`src/rtl/memory_stage_pkg.sv`:
```
// ============================================================================
// memory_stage_pkg : address map, ExcCode values and E/M register layout
// Revision 1.0
// ============================================================================
`default_nettype none

package memory_stage_pkg;

  localparam logic [31:0] DM_END    = 32'h0000_3000;
  localparam logic [31:0] TC0_BASE  = 32'h0000_7F00;
  localparam logic [31:0] TC1_BASE  = 32'h0000_7F10;
  localparam logic [31:0] IG_BASE   = 32'h0000_7F20;
  localparam logic [31:0] EXC_PC    = 32'h0000_4180;
  localparam logic [31:0] RESET_PC  = 32'h0000_3000;
  localparam logic [31:0] TC_SPAN   = 32'd12;
  localparam logic [31:0] IG_SPAN   = 32'd4;

  localparam logic [4:0] EXC_NONE = 5'd0;
  localparam logic [4:0] EXC_ADEL = 5'd4;
  localparam logic [4:0] EXC_ADES = 5'd5;
  localparam logic [4:0] EXC_OV   = 5'd12;

  typedef enum logic [1:0] {
    MT_WORD = 2'd0,
    MT_HALF = 2'd1,
    MT_BYTE = 2'd2
  } mem_type_t;

  typedef struct packed {
    logic        delay;
    logic [4:0]  exc_code;
    logic [31:0] result;
    logic        addr_ovf;
    logic [31:0] rd2;
    logic [31:0] pc;
    logic        reg_write;
    logic [4:0]  a3;
    logic        mem_rd;
    logic        mem_wr;
    mem_type_t   mem_type;
    logic        ld_signed;
  } em_reg_t;

  function automatic logic in_window(input logic [31:0] addr,
                                     input logic [31:0] base,
                                     input logic [31:0] span);
    return (addr >= base) && (addr < base + span);
  endfunction

endpackage

`default_nettype wire

```
`src/rtl/memory_stage_data_ext.sv`:
```
// ============================================================================
// memory_stage_data_ext : load lane select plus sign/zero extension
// Revision 1.0
// ============================================================================
`default_nettype none

module memory_stage_data_ext
  import memory_stage_pkg::*;
(
  input  logic [1:0]  addr_low,
  input  logic [1:0]  mem_type,
  input  logic        ld_signed,
  input  logic [31:0] rdata,
  output logic [31:0] ld_data
);

  logic [7:0]  byte_lane;
  logic [15:0] half_lane;

  assign byte_lane = rdata[{addr_low, 3'b000} +: 8];
  assign half_lane = addr_low[1] ? rdata[31:16] : rdata[15:0];

  always_comb begin
    ld_data = rdata;
    case (mem_type)
      MT_HALF: ld_data = {{16{ld_signed & half_lane[15]}}, half_lane};
      MT_BYTE: ld_data = {{24{ld_signed & byte_lane[7]}}, byte_lane};
      default: ld_data = rdata;
    endcase
  end

endmodule

`default_nettype wire

```
`src/rtl/memory_stage.sv`:
```
// ============================================================================
// memory_stage : MIPS M stage - E/M register, data-memory interface, AdEL/AdES
// Revision 1.0
// ============================================================================
`default_nettype none

module memory_stage
  import memory_stage_pkg::*;
(
  input  logic        clk,
  input  logic        reset,
  input  logic        Req,
  input  logic        bubble_E,
  input  logic        Delay_E_i,
  input  logic [4:0]  ExcCode_E_i,
  input  logic [31:0] result_E_i,
  input  logic        addr_ovf_E_i,
  input  logic [31:0] RD2_E_i,
  input  logic [31:0] PCn_E_i,
  input  logic        regWrite_E_i,
  input  logic [4:0]  A3_E_i,
  input  logic        mem_rd_E_i,
  input  logic        mem_wr_E_i,
  input  logic [1:0]  mem_type_E_i,
  input  logic        ld_signed_E_i,
  input  logic [31:0] W_forward,
  input  logic        RD2_M_fwd,
  input  logic [31:0] m_data_rdata,
  output logic [31:0] m_data_addr,
  output logic [31:0] m_data_wdata,
  output logic [3:0]  m_data_byteen,
  output logic [31:0] m_inst_addr,
  output logic [31:0] result_M_o,
  output logic [31:0] ld_data_M_o,
  output logic        mem_rd_M_o,
  output logic        Delay_M_o,
  output logic [31:0] PCn_M_o,
  output logic        regWrite_M_o,
  output logic [4:0]  A3_M_o,
  output logic [4:0]  ExcCode_M_o
);

  em_reg_t em;

  always_ff @(posedge clk) begin
    if (reset) begin
      em    <= '0;
      em.pc <= RESET_PC;
    end else if (Req) begin
      em    <= '0;
      em.pc <= EXC_PC;
    end else if (bubble_E) begin
      // Keep PC/Delay so the macro-PC seen by CP0 stays valid across stalls
      em       <= '0;
      em.pc    <= PCn_E_i;
      em.delay <= Delay_E_i;
    end else begin
      em.delay     <= Delay_E_i;
      em.exc_code  <= ExcCode_E_i;
      em.result    <= result_E_i;
      em.addr_ovf  <= addr_ovf_E_i;
      em.rd2       <= RD2_E_i;
      em.pc        <= PCn_E_i;
      em.reg_write <= regWrite_E_i;
      em.a3        <= A3_E_i;
      em.mem_rd    <= mem_rd_E_i;
      em.mem_wr    <= mem_wr_E_i;
      em.mem_type  <= mem_type_t'(mem_type_E_i);
      em.ld_signed <= ld_signed_E_i;
    end
  end

  logic [31:0] addr;
  logic [31:0] store_data;
  logic        is_half, is_byte;
  logic        in_dm, in_tc0, in_tc1, in_ig, in_dev;
  logic        misaligned, bad_addr, count_wr;
  logic [4:0]  mem_exc;
  logic [3:0]  be_raw;

  assign addr       = em.result;
  assign store_data = RD2_M_fwd ? W_forward : em.rd2;
  assign is_half    = (em.mem_type == MT_HALF);
  assign is_byte    = (em.mem_type == MT_BYTE);

  assign in_dm  = (addr < DM_END);
  assign in_tc0 = in_window(addr, TC0_BASE, TC_SPAN);
  assign in_tc1 = in_window(addr, TC1_BASE, TC_SPAN);
  assign in_ig  = in_window(addr, IG_BASE, IG_SPAN);
  assign in_dev = in_tc0 | in_tc1 | in_ig;

  // Devices are word-only; the Count register sits at word offset 2 of a timer
  assign misaligned = is_byte ? 1'b0 : (is_half ? addr[0] : (addr[1:0] != 2'b00));
  assign bad_addr   = em.addr_ovf | misaligned | ~(in_dm | in_dev) |
                      (in_dev & (is_half | is_byte));
  assign count_wr   = (in_tc0 | in_tc1) & (addr[3:2] == 2'b10);

  always_comb begin
    mem_exc = EXC_NONE;
    if (em.mem_rd && bad_addr)
      mem_exc = EXC_ADEL;
    else if (em.mem_wr && (bad_addr || count_wr))
      mem_exc = EXC_ADES;
  end

  assign ExcCode_M_o = (em.exc_code != EXC_NONE) ? em.exc_code : mem_exc;

  always_comb begin
    m_data_wdata = store_data;
    be_raw       = 4'b1111;
    if (is_half) begin
      m_data_wdata = {2{store_data[15:0]}};
      be_raw       = addr[1] ? 4'b1100 : 4'b0011;
    end else if (is_byte) begin
      m_data_wdata = {4{store_data[7:0]}};
      be_raw       = 4'b0001 << addr[1:0];
    end
  end

  assign m_data_byteen = (Req || (ExcCode_M_o != EXC_NONE) || !em.mem_wr) ? 4'b0000 : be_raw;

  memory_stage_data_ext u_data_ext (
    .addr_low  (addr[1:0]),
    .mem_type  (em.mem_type),
    .ld_signed (em.ld_signed),
    .rdata     (m_data_rdata),
    .ld_data   (ld_data_M_o)
  );

  assign m_data_addr  = addr;
  assign m_inst_addr  = em.pc;
  assign result_M_o   = em.result;
  assign mem_rd_M_o   = em.mem_rd;
  assign Delay_M_o    = em.delay;
  assign PCn_M_o      = em.pc;
  assign regWrite_M_o = em.reg_write;
  assign A3_M_o       = em.a3;

endmodule

`default_nettype wire

```
`config.mk`:
```
export PLATFORM = asap7
export DESIGN_NAME = memory_stage
export DESIGN_NICKNAME = d
export VERILOG_FILES = /design/src/rtl/memory_stage_pkg.sv /design/src/rtl/memory_stage_data_ext.sv /design/src/rtl/memory_stage.sv
export SDC_FILE = /design/constraint.sdc
export NUM_CORES = 1
export LEC_CHECK = 0
export BUFFER_PORTS_ARGS = -buffer_cell BUFx4_ASAP7_75t_R
export CAP_MARGIN = 20
export CORE_UTILIZATION = 50
export CORNER = TC
export DETAILED_ROUTE_END_ITERATION = 10
export PLACE_DENSITY = 0.93
export SETUP_SLACK_MARGIN = 30.0
export SLEW_MARGIN = 10
export SYNTH_ARGS = -nofsm -noshare
export SYNTH_HDL_FRONTEND = slang
export SYNTH_HIERARCHICAL = 1
export SYNTH_MINIMUM_KEEP_SIZE = 0
export SYNTH_SLANG_ARGS = --single-unit
export TNS_END_PERCENT = 5
```
`constraint.sdc`:
```
# times in ps, capacitances in fF
create_clock -name clk -period 665 [get_ports clk]
set_input_delay 33.25 -clock clk [delete_from_list [all_inputs] [get_ports clk]]
set_output_delay 33.25 -clock clk [all_outputs]
set_load 2 [all_outputs]
```
==> results.cfg, run 1 <==
[setup_path]
worstPathMaxFanout = 23
crit_start = em[2]
cp_cell_sequence = INVx1 -> NAND2x1 -> AND2x2 -> OR3x1 -> AND2x2 -> OA211x2 -> OA211x2 -> BUFx4
worstPathRequired_ps = 632
crit_path_start_kind = flip-flop
max_stage_delay_ps = 66
worstSetupPathType = flip-flop to output port
crit_slowest_cell = AND2x2
cp_num_cells = 8
path_delay_family = simple AND/OR/NAND/NOR gates
path_buf_inv = 2
worstSetupEndpointType = output port
arrival_ps = 493

[placement]
pre_cts_slack_ps = 230.3
io_buffer_count = 391
dp_hpwl_um = 2013
gp_congestion = 0.5994

[grt]
grt_max_degree = 82
grt_util_all_layers_pct = 15.78
grt-ovfl-total = 0
grt_pass1_wl_um = 4549
grt_pass1_vias = 8764

[logic_synthesis]
synthXorXnorAreaFrac_pct = 0.1849
synthAdderAreaFrac_pct = 0
synthSimpleGateAreaFrac_pct = 22.86
seq_area_frac_synth_pct = 38.33
synth_compound_area_share_pct = 18.34
syn-cell-area_um2 = 86.74
netlist_instances = 754
syn_area_per_cell_um2 = 0.1150
yosysWarnings = 33
syn_nets = 937
yosys_register_bits = 114
synth_comb_area_leader = simple AND/OR/NAND/NOR gates
yosysUniqueCellTypes = 32

[finish]
area_growth_pct = 60.68
n_fill_cell = 631
final_core_util_pct = 81.95
layout.nets = 1405
final_cell_mix = 392 x BUFx4, 236 x BUFx2, 114 x DFFHQNx1
multi_input_comb_area_um2 = 35.90
antennaDiodeCount = 0
regArea_um2 = 33.24
drive_above_1_share_pct = 64.70
layout.cells.most_common = BUFx4

[floorplan]
core_area_um2 = 170.1
ios = 392
die_x_um = 15.17
dieArea_um2 = 230.1
num_rows = 48
start_util_pct = 51.00
die_y_um = 15.17

[sta]
slew_violations = 0
tightest_slew_ps = 222.6
setup_viol = 0
fmax_mhz = 1901
rsz0062_at_grt = no
fin_ws_ps = 139.1
maxSlewHeadroom_pct = 30.44
hold_violations = 0
whs_ps = 7.309
tns_ps = 0
fin_crit_ps = 525.9
fin_crit_sh_pct = 79.09

[pwr]
finalPower_w = 0.0006030
p_per_area_mw_per_mm2 = 4326
cellLeakagePower_nw = 145.2
peakVddDrop_v = 0.002013

[job]
cap_viol_max_count = 0

[clocking]
cts_buffers = 17
clk_path_buf_depth = 2
clock_sinks = 114
cts_tree = done
clkSlewWorstSetupHoldPaths_ps = 14
ctsRootBufferMaster = BUFx4
htreeDepth = 4

[drt]
post_drt_via_cell_ratio = 6.727
wire_per_inst_um = 2.349
ant_nets = 0
drtIter0Drc = 269
wirelength_um = 3126
first_pass_iters = 4
num_vias = 8954
drc = 0

[worst_hold_path]
hold_path_class = input pin to flip-flop
holdCritStartpoint = result_E_i[4]
min_delay_path_depth = 4

[status]
status = finished, final reports clean
## synth_stat cells
cell type    n  area, um2
AO32x1       1     0.1166
OAI21x1      1     0.1166
INVx4        1    0.08748
OR2x2       10     0.8748
AO221x1     13      1.895
NOR2x1      27      2.362
AND4x1      10      1.021
AND2x2      61      5.336
DFFHQNx1   114      33.24
AO22x1       6     0.7873
OA21x2      25      2.552
AO221x2     10      1.604
OR4x1        1     0.1021
AOI21x1      1     0.1166
BUFx6f       2     0.2916
XOR2x2       1     0.1604
AO222x2      9      1.575
AOI22x1      1     0.1458
BUFx3        1    0.08748
OA211x2     16      1.866
NAND3x1      1     0.1604
AND3x4       1     0.2041
AND3x1      86      7.523
AO21x1      57      4.986
OR5x1        3     0.3499
NAND2x1     18      1.575
BUFx2      177      12.90
INVx1       94      4.112
OR3x1        1    0.08748
AO22x2       1     0.1458
INVx2        2     0.1166
AND5x1       2     0.2333
## layout make-up
cell class,count,area share [%]
well taps,96,2.009
clock buffers,21,3.076
clock inverters,11,1.088
multi-input cells,363,25.76
flip-flops and latches,114,23.85
repair buffers,629,41.11
inverters,97,3.107
## registers in the layout (all words and copies together), names as in the netlist
signal / flops
A3_M_o: 5
Delay_M_o: 1
PCn_M_o: 32
em: 42
m_data_addr: 32
mem_rd_M_o: 1
regWrite_M_o: 1
## logic make-up (layout without fill, tap and decap cells)
kind of cell    after synthesis  in the layout
buf+inv                     277            758
simple gates                221            221
compound gates              141            141
flops                       114            114
xor+xnor                      1              1
## final timing paths
check / to / slack [ps]
max: m_data_byteen[3] / 139
min: m_data_addr[4] / 7
## worst min-delay path: cells and delay by family
kind | cells | cell delay (ps)
buffers and inverters | 3 | 56
AND/OR/NAND/NOR | 1 | 14
## through the flow
step	instance area [um2]	cells
6_report	139.4	1331
3_3_place_gp	116.4	1064
5_1_grt	139.4	1331
3_5_place_dp	116.4	1064
4_1_cts	138.4	1317
2_1_floorplan	86.74	754
## power by group
part | internal (W) | switching, W | total [W]
clock network | 0.000144 | 0.000101 | 0.000245
registers | 0.000210 | 0.00000330 | 0.000214
logic | 0.0000897 | 0.0000545 | 0.000144
## routing by layer
metal	up-vias	global-route usage, %	wire length [um]
M2	4478	29.90	928
M7	-	0	0
M3	900	31.64	1463
M1	3298	-	-
M5	0	8.474	288
M4	278	7.469	445
M6	0	0	0
## repair_timing
item	CTS	global route
hold endpoints to repair	114	5
gates resized for setup	0	0
hold buffers	221	14
setup buffers	0	0
No activity file was read; power rests on OpenSTA's default activity.
==> run 2: changes to the inputs <==
--- a/config.mk
+++ b/config.mk
@@ -5,12 +5,13 @@
 export SDC_FILE = /design/constraint.sdc
 export NUM_CORES = 1
 export LEC_CHECK = 0
+export ABC_AREA = 1
 export BUFFER_PORTS_ARGS = -buffer_cell BUFx4_ASAP7_75t_R
 export CAP_MARGIN = 20
-export CORE_UTILIZATION = 50
+export CORE_UTILIZATION = 48
 export CORNER = TC
 export DETAILED_ROUTE_END_ITERATION = 10
-export PLACE_DENSITY = 0.93
+export PLACE_DENSITY = 0.88
 export SETUP_SLACK_MARGIN = 30.0
 export SLEW_MARGIN = 10
 export SYNTH_ARGS = -nofsm -noshare
==> constraint.sdc (replaced) <==
# times in ps, capacitances in fF
create_clock -name clk -period 540 [get_ports clk]
set_input_delay 27 -clock clk [delete_from_list [all_inputs] [get_ports clk]]
set_output_delay 27 -clock clk [all_outputs]
set_load 2 [all_outputs]
==> run 2 against run 1 <==
  * Sequential cell count stayed put
  * Sequential share of layout area is 1.9 points lower
  * Wire length is 5.9% lower
  * Combinational power is 34% higher
  * Power is 28% higher
  * Die area is 15% higher
  * Largest cell class unchanged
==> results.cfg, run 2 <==
[status]
status = finished, final reports clean

[pwr]
p_clk_share_pct = 40.8
pwr-share-comb_pct = 25.1
switching_share_pct = 25.94
peakVddDrop_v = 0.002797
cell_internal_pwr_w = 0.0005701
pwr-share-seq_pct = 34.2
p_per_area_mw_per_mm2 = 5073
finalPower_w = 0.0007700
cellLeakagePower_nw = 150.0
switchingPower_w = 0.0001997

[grt]
grt_pass1_vias = 8807
grt_util_all_layers_pct = 13.09
grt-ovfl-total = 0
grt_max_degree = 82
grt_pass1_wl_um = 4381

[sta]
slew_violations = 0
fin_crit_sh_pct = 89.35
hold_violations = 0
whs_ps = 3.927
fin_crit_ps = 482.5
tightest_slew_ps = 225.8
rsz0062_at_grt = yes
tns_ps = 0
fmax_mhz = 2072
setup_viol = 0
fin_ws_ps = 57.49
maxSlewHeadroom_pct = 29.43

[finish]
drive_above_1_share_pct = 54.95
area_growth_pct = 54.61
layout.cells.most_common = BUFx4
instances_no_fill = 1489
regMostFlops = em
largest_reg_flops = 42
final_cell_mix = 392 x BUFx4, 243 x BUFx2, 188 x INVx1
antennaDiodeCount = 0
layout.nets = 1556

[clocking]
clock_sinks = 114
clk_path_buf_depth = 2
htreeDepth = 4
cts_tree = done
ctsRootBufferMaster = BUFx4
cts_buffers = 17
clkSlewWorstSetupHoldPaths_ps = 15

[setup_path]
crit_path_start_kind = flip-flop
worstPathMaxFanout = 19
cp_cell_sequence = INVx2 -> NOR2x1 -> NOR2x2 -> INVx8 -> NAND2x1 -> INVx2 -> NOR2x2 -> AOI21x1 -> AOI21x1 -> NAND2x2 -> NOR3x1 -> BUFx4
arrival_ps = 456
worstPathRequired_ps = 513
worstSetupEndpointType = output port
crit_slowest_cell = DFFHQNx1
max_stage_delay_ps = 63
worstSetupPathType = flip-flop to output port

[worst_hold_path]
holdCritStartpoint = Delay_E_i
min_delay_path_depth = 4
holdPathEnd = Delay_M_o
hold_path_class = input pin to flip-flop

[logic_synthesis]
netlist_instances = 885
yosys-top-cells-area = DFFHQNx1 34%, BUFx2 12%, NOR2x1 11%
synth_most_common_cell = INVx1
synth_area_leader_cell = DFFHQNx1
seq_area_frac_synth_pct = 33.86
yosys_register_bits = 114
yosysWarnings = 33
synth_top_flop_cell = DFFHQNx1
yosysUniqueCellTypes = 32
synthArstFlopShare_pct = 0
synth_top_area_share_pct = 33.86
syn_area_per_cell_um2 = 0.1109
syn-cell-area_um2 = 98.17
synth_common_cells = 189 x INVx1, 162 x BUFx2, 127 x NOR2x1
syn_nets = 1068

[floorplan]
num_rows = 52
start_util_pct = 49.05
core_area_um2 = 200.2
dieArea_um2 = 265.7
die_y_um = 16.30
ios = 392
die_x_um = 16.30

[drt]
post_drt_via_cell_ratio = 5.899
wirelength_um = 2941
num_vias = 8784
drc = 0
drtIter0Drc = 144
ant_nets = 0
wire_per_inst_um = 1.975
first_pass_iters = 4

[placement]
placed_cells = 1215
dp_hpwl_um = 2070
pre_cts_slack_ps = 127.7
gp_congestion = 0.5958
io_buffer_count = 391

[job]
cap_viol_max_count = 0
==> run 2: cell count changes after synthesis, moves of 12 or more <==
cell / delta
INVx1: +95
NOR2x1: +100
NAND2x1: +44
NAND3x2: +15
AOI22x1: +12
OAI21x1: +13
AND3x1: -57
OA21x2: -12
AND2x2: -49
BUFx2: -15
NAND2x2: +13
==> run 2: per-stage QoR <==
| stage | area [um2] | utilization (%) |
|---|---|---|
| 2_1_floorplan | 98.17 | - |
| 3_5_place_dp | 128.4 | 64.13 |
| 6_report | 151.8 | 75.83 |
| 4_1_cts | 151.2 | 75.53 |
| 5_1_grt | 151.8 | 75.83 |
| 3_3_place_gp | 128.4 | 64.13 |
==> run 2: worst max-delay path: cells and delay by family, from the launching register on <==
family / cells / cell delay, ps
AO/OA/AOI/OAI: 2 / 40
buffers and inverters: 4 / 86
AND/OR/NAND/NOR: 6 / 181
flip-flops: 1 / 63
==> run 2: how the worst max path moves through the flow <==
stage / startpoint / end / cells after the start
final: em[2] / m_data_byteen[2] / 12
after global routing: em[2] / m_data_byteen[2] / 14
after CTS: m_data_addr[1] / ld_data_M_o[21] / 8
after detailed placement: m_data_addr[1] / ld_data_M_o[21] / 8
after global placement: m_data_addr[1] / ld_data_M_o[13] / 8
after floorplan: m_data_addr[15] / m_data_byteen[0] / 15
==> run 2: layer usage <==
layer | track usage, % | routed length (um)
M7 | 0 | 0
M6 | 0 | 0
M5 | 6.923 | 276
M4 | 4.787 | 317
M3 | 27.56 | 1427
M2 | 24.68 | 920
==> run 2: final cells by class <==
type | count | area [um2]
multi-input cells | 398 | 42.34
repair buffers | 640 | 58.20
well taps | 104 | 3.033
clock inverters | 7 | 0.6853
flip-flops and latches | 114 | 33.24
fillers | 852 | 48.38
clock buffers | 24 | 5.001
inverters | 202 | 9.273
==> run 2: logic make-up after synthesis <==
logic type             Yosys count  synth area share, %
AOI/OAI and AO/OA              113                12.37
buffers and inverters          373                23.01
DFF                            114                33.86
and+or+nand+nor                285                30.76
==> run 2: repair_timing <==
action / 4_1_cts / 5_1_grt
hold buffers: 235 / 8
hold endpoints to repair: 114 / 8
setup endpoints to repair: 0 / 28
gates resized for setup: 0 / 1
setup buffers: 0 / 0
==> run 2: power by group through the flow <==
stage	Combinational [W]	Sequential [W]	Clock, W
2_1_floorplan	0.0000906	0.000270	0
3_3_place_gp	0.000159	0.000270	0
3_5_place_dp	0.000161	0.000270	0
4_1_cts	0.000190	0.000263	0.000314
5_1_grt	0.000200	0.000263	0.000324
6_report	0.000193	0.000263	0.000314
==> run 3: changes to the inputs <==
--- a/config.mk
+++ b/config.mk
@@ -8,15 +8,13 @@
 export ABC_AREA = 1
 export BUFFER_PORTS_ARGS = -buffer_cell BUFx4_ASAP7_75t_R
 export CAP_MARGIN = 20
-export CORE_UTILIZATION = 48
+export CORE_UTILIZATION = 46
 export CORNER = TC
 export DETAILED_ROUTE_END_ITERATION = 10
-export PLACE_DENSITY = 0.88
+export PLACE_DENSITY = 0.87
 export SETUP_SLACK_MARGIN = 30.0
 export SLEW_MARGIN = 10
 export SYNTH_ARGS = -nofsm -noshare
 export SYNTH_HDL_FRONTEND = slang
-export SYNTH_HIERARCHICAL = 1
-export SYNTH_MINIMUM_KEEP_SIZE = 0
 export SYNTH_SLANG_ARGS = --single-unit
 export TNS_END_PERCENT = 5
==> run 3 against run 2 <==
  * Design area fell by 5.9%
  * Cell count fell by 4.9%
  * Power fell by 1.4%
  * Highest routed layer unchanged
  * First-iteration DRC count fell by 2.8%
  * Critical path type unchanged
  * Non-clock buffer count rose by 2
  * Synthesized cell count fell by 8.5%
  * Largest cell class unchanged
==> results.cfg, run 3 <==
[pwr]
peakVddDrop_v = 0.002476
cell_internal_pwr_w = 0.0005708
pwr-share-seq_pct = 34.7
switching_share_pct = 24.82
p_clk_share_pct = 42.1
pwr-share-comb_pct = 23.2
cellLeakagePower_nw = 143.4
switchingPower_w = 0.0001885
finalPower_w = 0.0007594
p_per_area_mw_per_mm2 = 5319

[finish]
n_fill_cell = 787
multi_input_comb_area_um2 = 34.48
largest_reg_flops = 42
layout.cells.most_common = BUFx4
drive_above_1_share_pct = 54.94
layout.nets = 1486
final_cell_mix = 392 x BUFx4, 249 x BUFx2, 175 x INVx1
antennaDiodeCount = 0
regMostFlops = em
regArea_um2 = 33.24
area_growth_pct = 62.35

[logic_synthesis]
synthArstFlopShare_pct = 0
synth_area_leader_cell = DFFHQNx1
yosys_register_bits = 114
synth_top_area_share_pct = 37.80
netlist_instances = 810
yosysUniqueCellTypes = 30
yosysWarnings = 1
synth_top_flop_cell = DFFHQNx1
syn_nets = 993
syn_area_per_cell_um2 = 0.1086
yosys-top-cells-area = DFFHQNx1 38%, BUFx2 14%, NOR2x1 13%
synth_most_common_cell = INVx1
seq_area_frac_synth_pct = 37.80
synth_common_cells = 175 x INVx1, 166 x BUFx2, 133 x NOR2x1
syn-cell-area_um2 = 87.95

[sta]
fmax_mhz = 2098
fin_crit_ps = 476.7
fin_crit_sh_pct = 88.28
slew_violations = 0
setup_viol = 0
tightest_slew_ps = 244.5
hold_violations = 0
maxSlewHeadroom_pct = 23.58
tns_ps = 0
rsz0062_at_grt = no

[grt]
grt_pass1_wl_um = 4176
grt-ovfl-total = 0
grt_util_all_layers_pct = 13.29
grt_pass1_vias = 8529
grt_max_degree = 82

[setup_path]
worstSetupEndpointType = output port
crit_slowest_cell = INVx1
worstSetupPathType = flip-flop to output port
max_stage_delay_ps = 78
crit_path_start_kind = flip-flop
worstPathRequired_ps = 513
critPathMostFrequentCell = INVx1
worstPathMaxFanout = 16
arrival_ps = 450
cp_cell_sequence = INVx1 -> NOR2x1 -> INVx1 -> OA211x2 -> OA21x2 -> AO21x1 -> BUFx4

[placement]
io_buffer_count = 391
gp_congestion = 0.5988
dp_hpwl_um = 1954

[floorplan]
start_util_pct = 47.31
die_y_um = 15.83
die_x_um = 15.83
core_area_um2 = 185.9
ios = 392
dieArea_um2 = 250.5
num_rows = 50

[clocking]
clock_sinks = 114
cts_tree = done
cts_setup_buffers = 0
clk_path_buf_depth = 2
clkSlewWorstSetupHoldPaths_ps = 14
htreeDepth = 4
ctsRootBufferMaster = BUFx4
cts_buffers = 17

[drt]
num_vias = 8448
wire_per_inst_um = 2.024
drtIter0Drc = 140
drc = 0
post_drt_via_cell_ratio = 5.966
first_pass_iters = 4
wirelength_um = 2866
ant_nets = 0

[worst_hold_path]
hold_path_class = input pin to flip-flop

[job]
cap_viol_max_count = 0

[status]
status = finished, final reports clean
==> run 3: changes by cell type in the layout (fill, tap and decap cells not counted), sizes merged, moves of 4 or more <==
cell,before,now
NAND2,75,22
INV,209,187
AO21,49,66
AO221,5,19
AOI22,13,0
OAI21,14,4
NAND3,18,9
AO22,0,8
AND3,29,36
AOI21,8,3
OA211,9,5
==> run 3: worst paths after layout <==
check  cells past startpoint               end        start
max                        7  m_data_wdata[29]        em[1]
min                        4       PCn_M_o[20]  PCn_E_i[20]
==> run 3: layer usage <==
metal | track usage [%] | vias up | routed length [um]
M7 | 0 | - | 0
M4 | 6.742 | 224 | 423
M2 | 24.52 | 4154 | 860
M5 | 6.626 | 0 | 220
M6 | 0 | 0 | 0
M3 | 27.20 | 755 | 1362
M1 | - | 3315 | -
==> run 3: final cells by class <==
| type | instances | area share (%) |
|---|---|---|
| clock buffer | 25 | 3.645 |
| sequential | 114 | 23.28 |
| timing repair buffer | 642 | 40.83 |
| clock inverter | 7 | 0.4493 |
| multi-input combinational | 348 | 24.15 |
| inverter | 180 | 5.606 |
| tap | 100 | 2.042 |
==> run 3: repair_timing <==
action	in CTS	in global routing
endpoints found under the hold margin	114	13
setup endpoints to repair	0	4
gates resized for setup	0	1
hold buffers	235	14
==> run 3: critical path, delay by kind of cell, from the launching register on <==
family / cells / cell delay, ps
compound gates: 3 / 114
buf+inv: 3 / 132
flops: 1 / 66
simple gates: 1 / 54
==> run 3: per-stage QoR <==
stage | hold WS, ps | std cells | worst slack [ps] | util, % | area (um2)
after floorplan | 30.27 | 810 | 235.1 | - | 87.95
after global placement | 55.26 | 1135 | 148.2 | 63.87 | 118.7
after detailed placement | 55.53 | 1135 | 137.5 | 63.87 | 118.7
after CTS | -25.49 | 1402 | 48.70 | 76.23 | 141.7
after global routing | 0.7406 | 1416 | 43.45 | 76.81 | 142.8
final | 4.774 | 1416 | 63.27 | 76.81 | 142.8
==> run 3: power by group through the flow <==
stage | sequential, W | clock, W | combinational (W)
after floorplan | 0.000270 | 0 | 0.0000755
after global routing | 0.000264 | 0.000328 | 0.000182
after global placement | 0.000270 | 0 | 0.000142
after CTS | 0.000263 | 0.000320 | 0.000172
final | 0.000264 | 0.000320 | 0.000176
after detailed placement | 0.000270 | 0 | 0.000143
==> run 3: logic make-up (layout without fill, tap and decap cells) <==
logic type / count (synthesis) / in the layout / synth area share, %
buffers and inverters: 348 / 854 / 23.06
and+or+nand+nor: 224 / 224 / 24.34
AOI/OAI and AO/OA: 124 / 124 / 14.80
DFF: 114 / 114 / 37.80
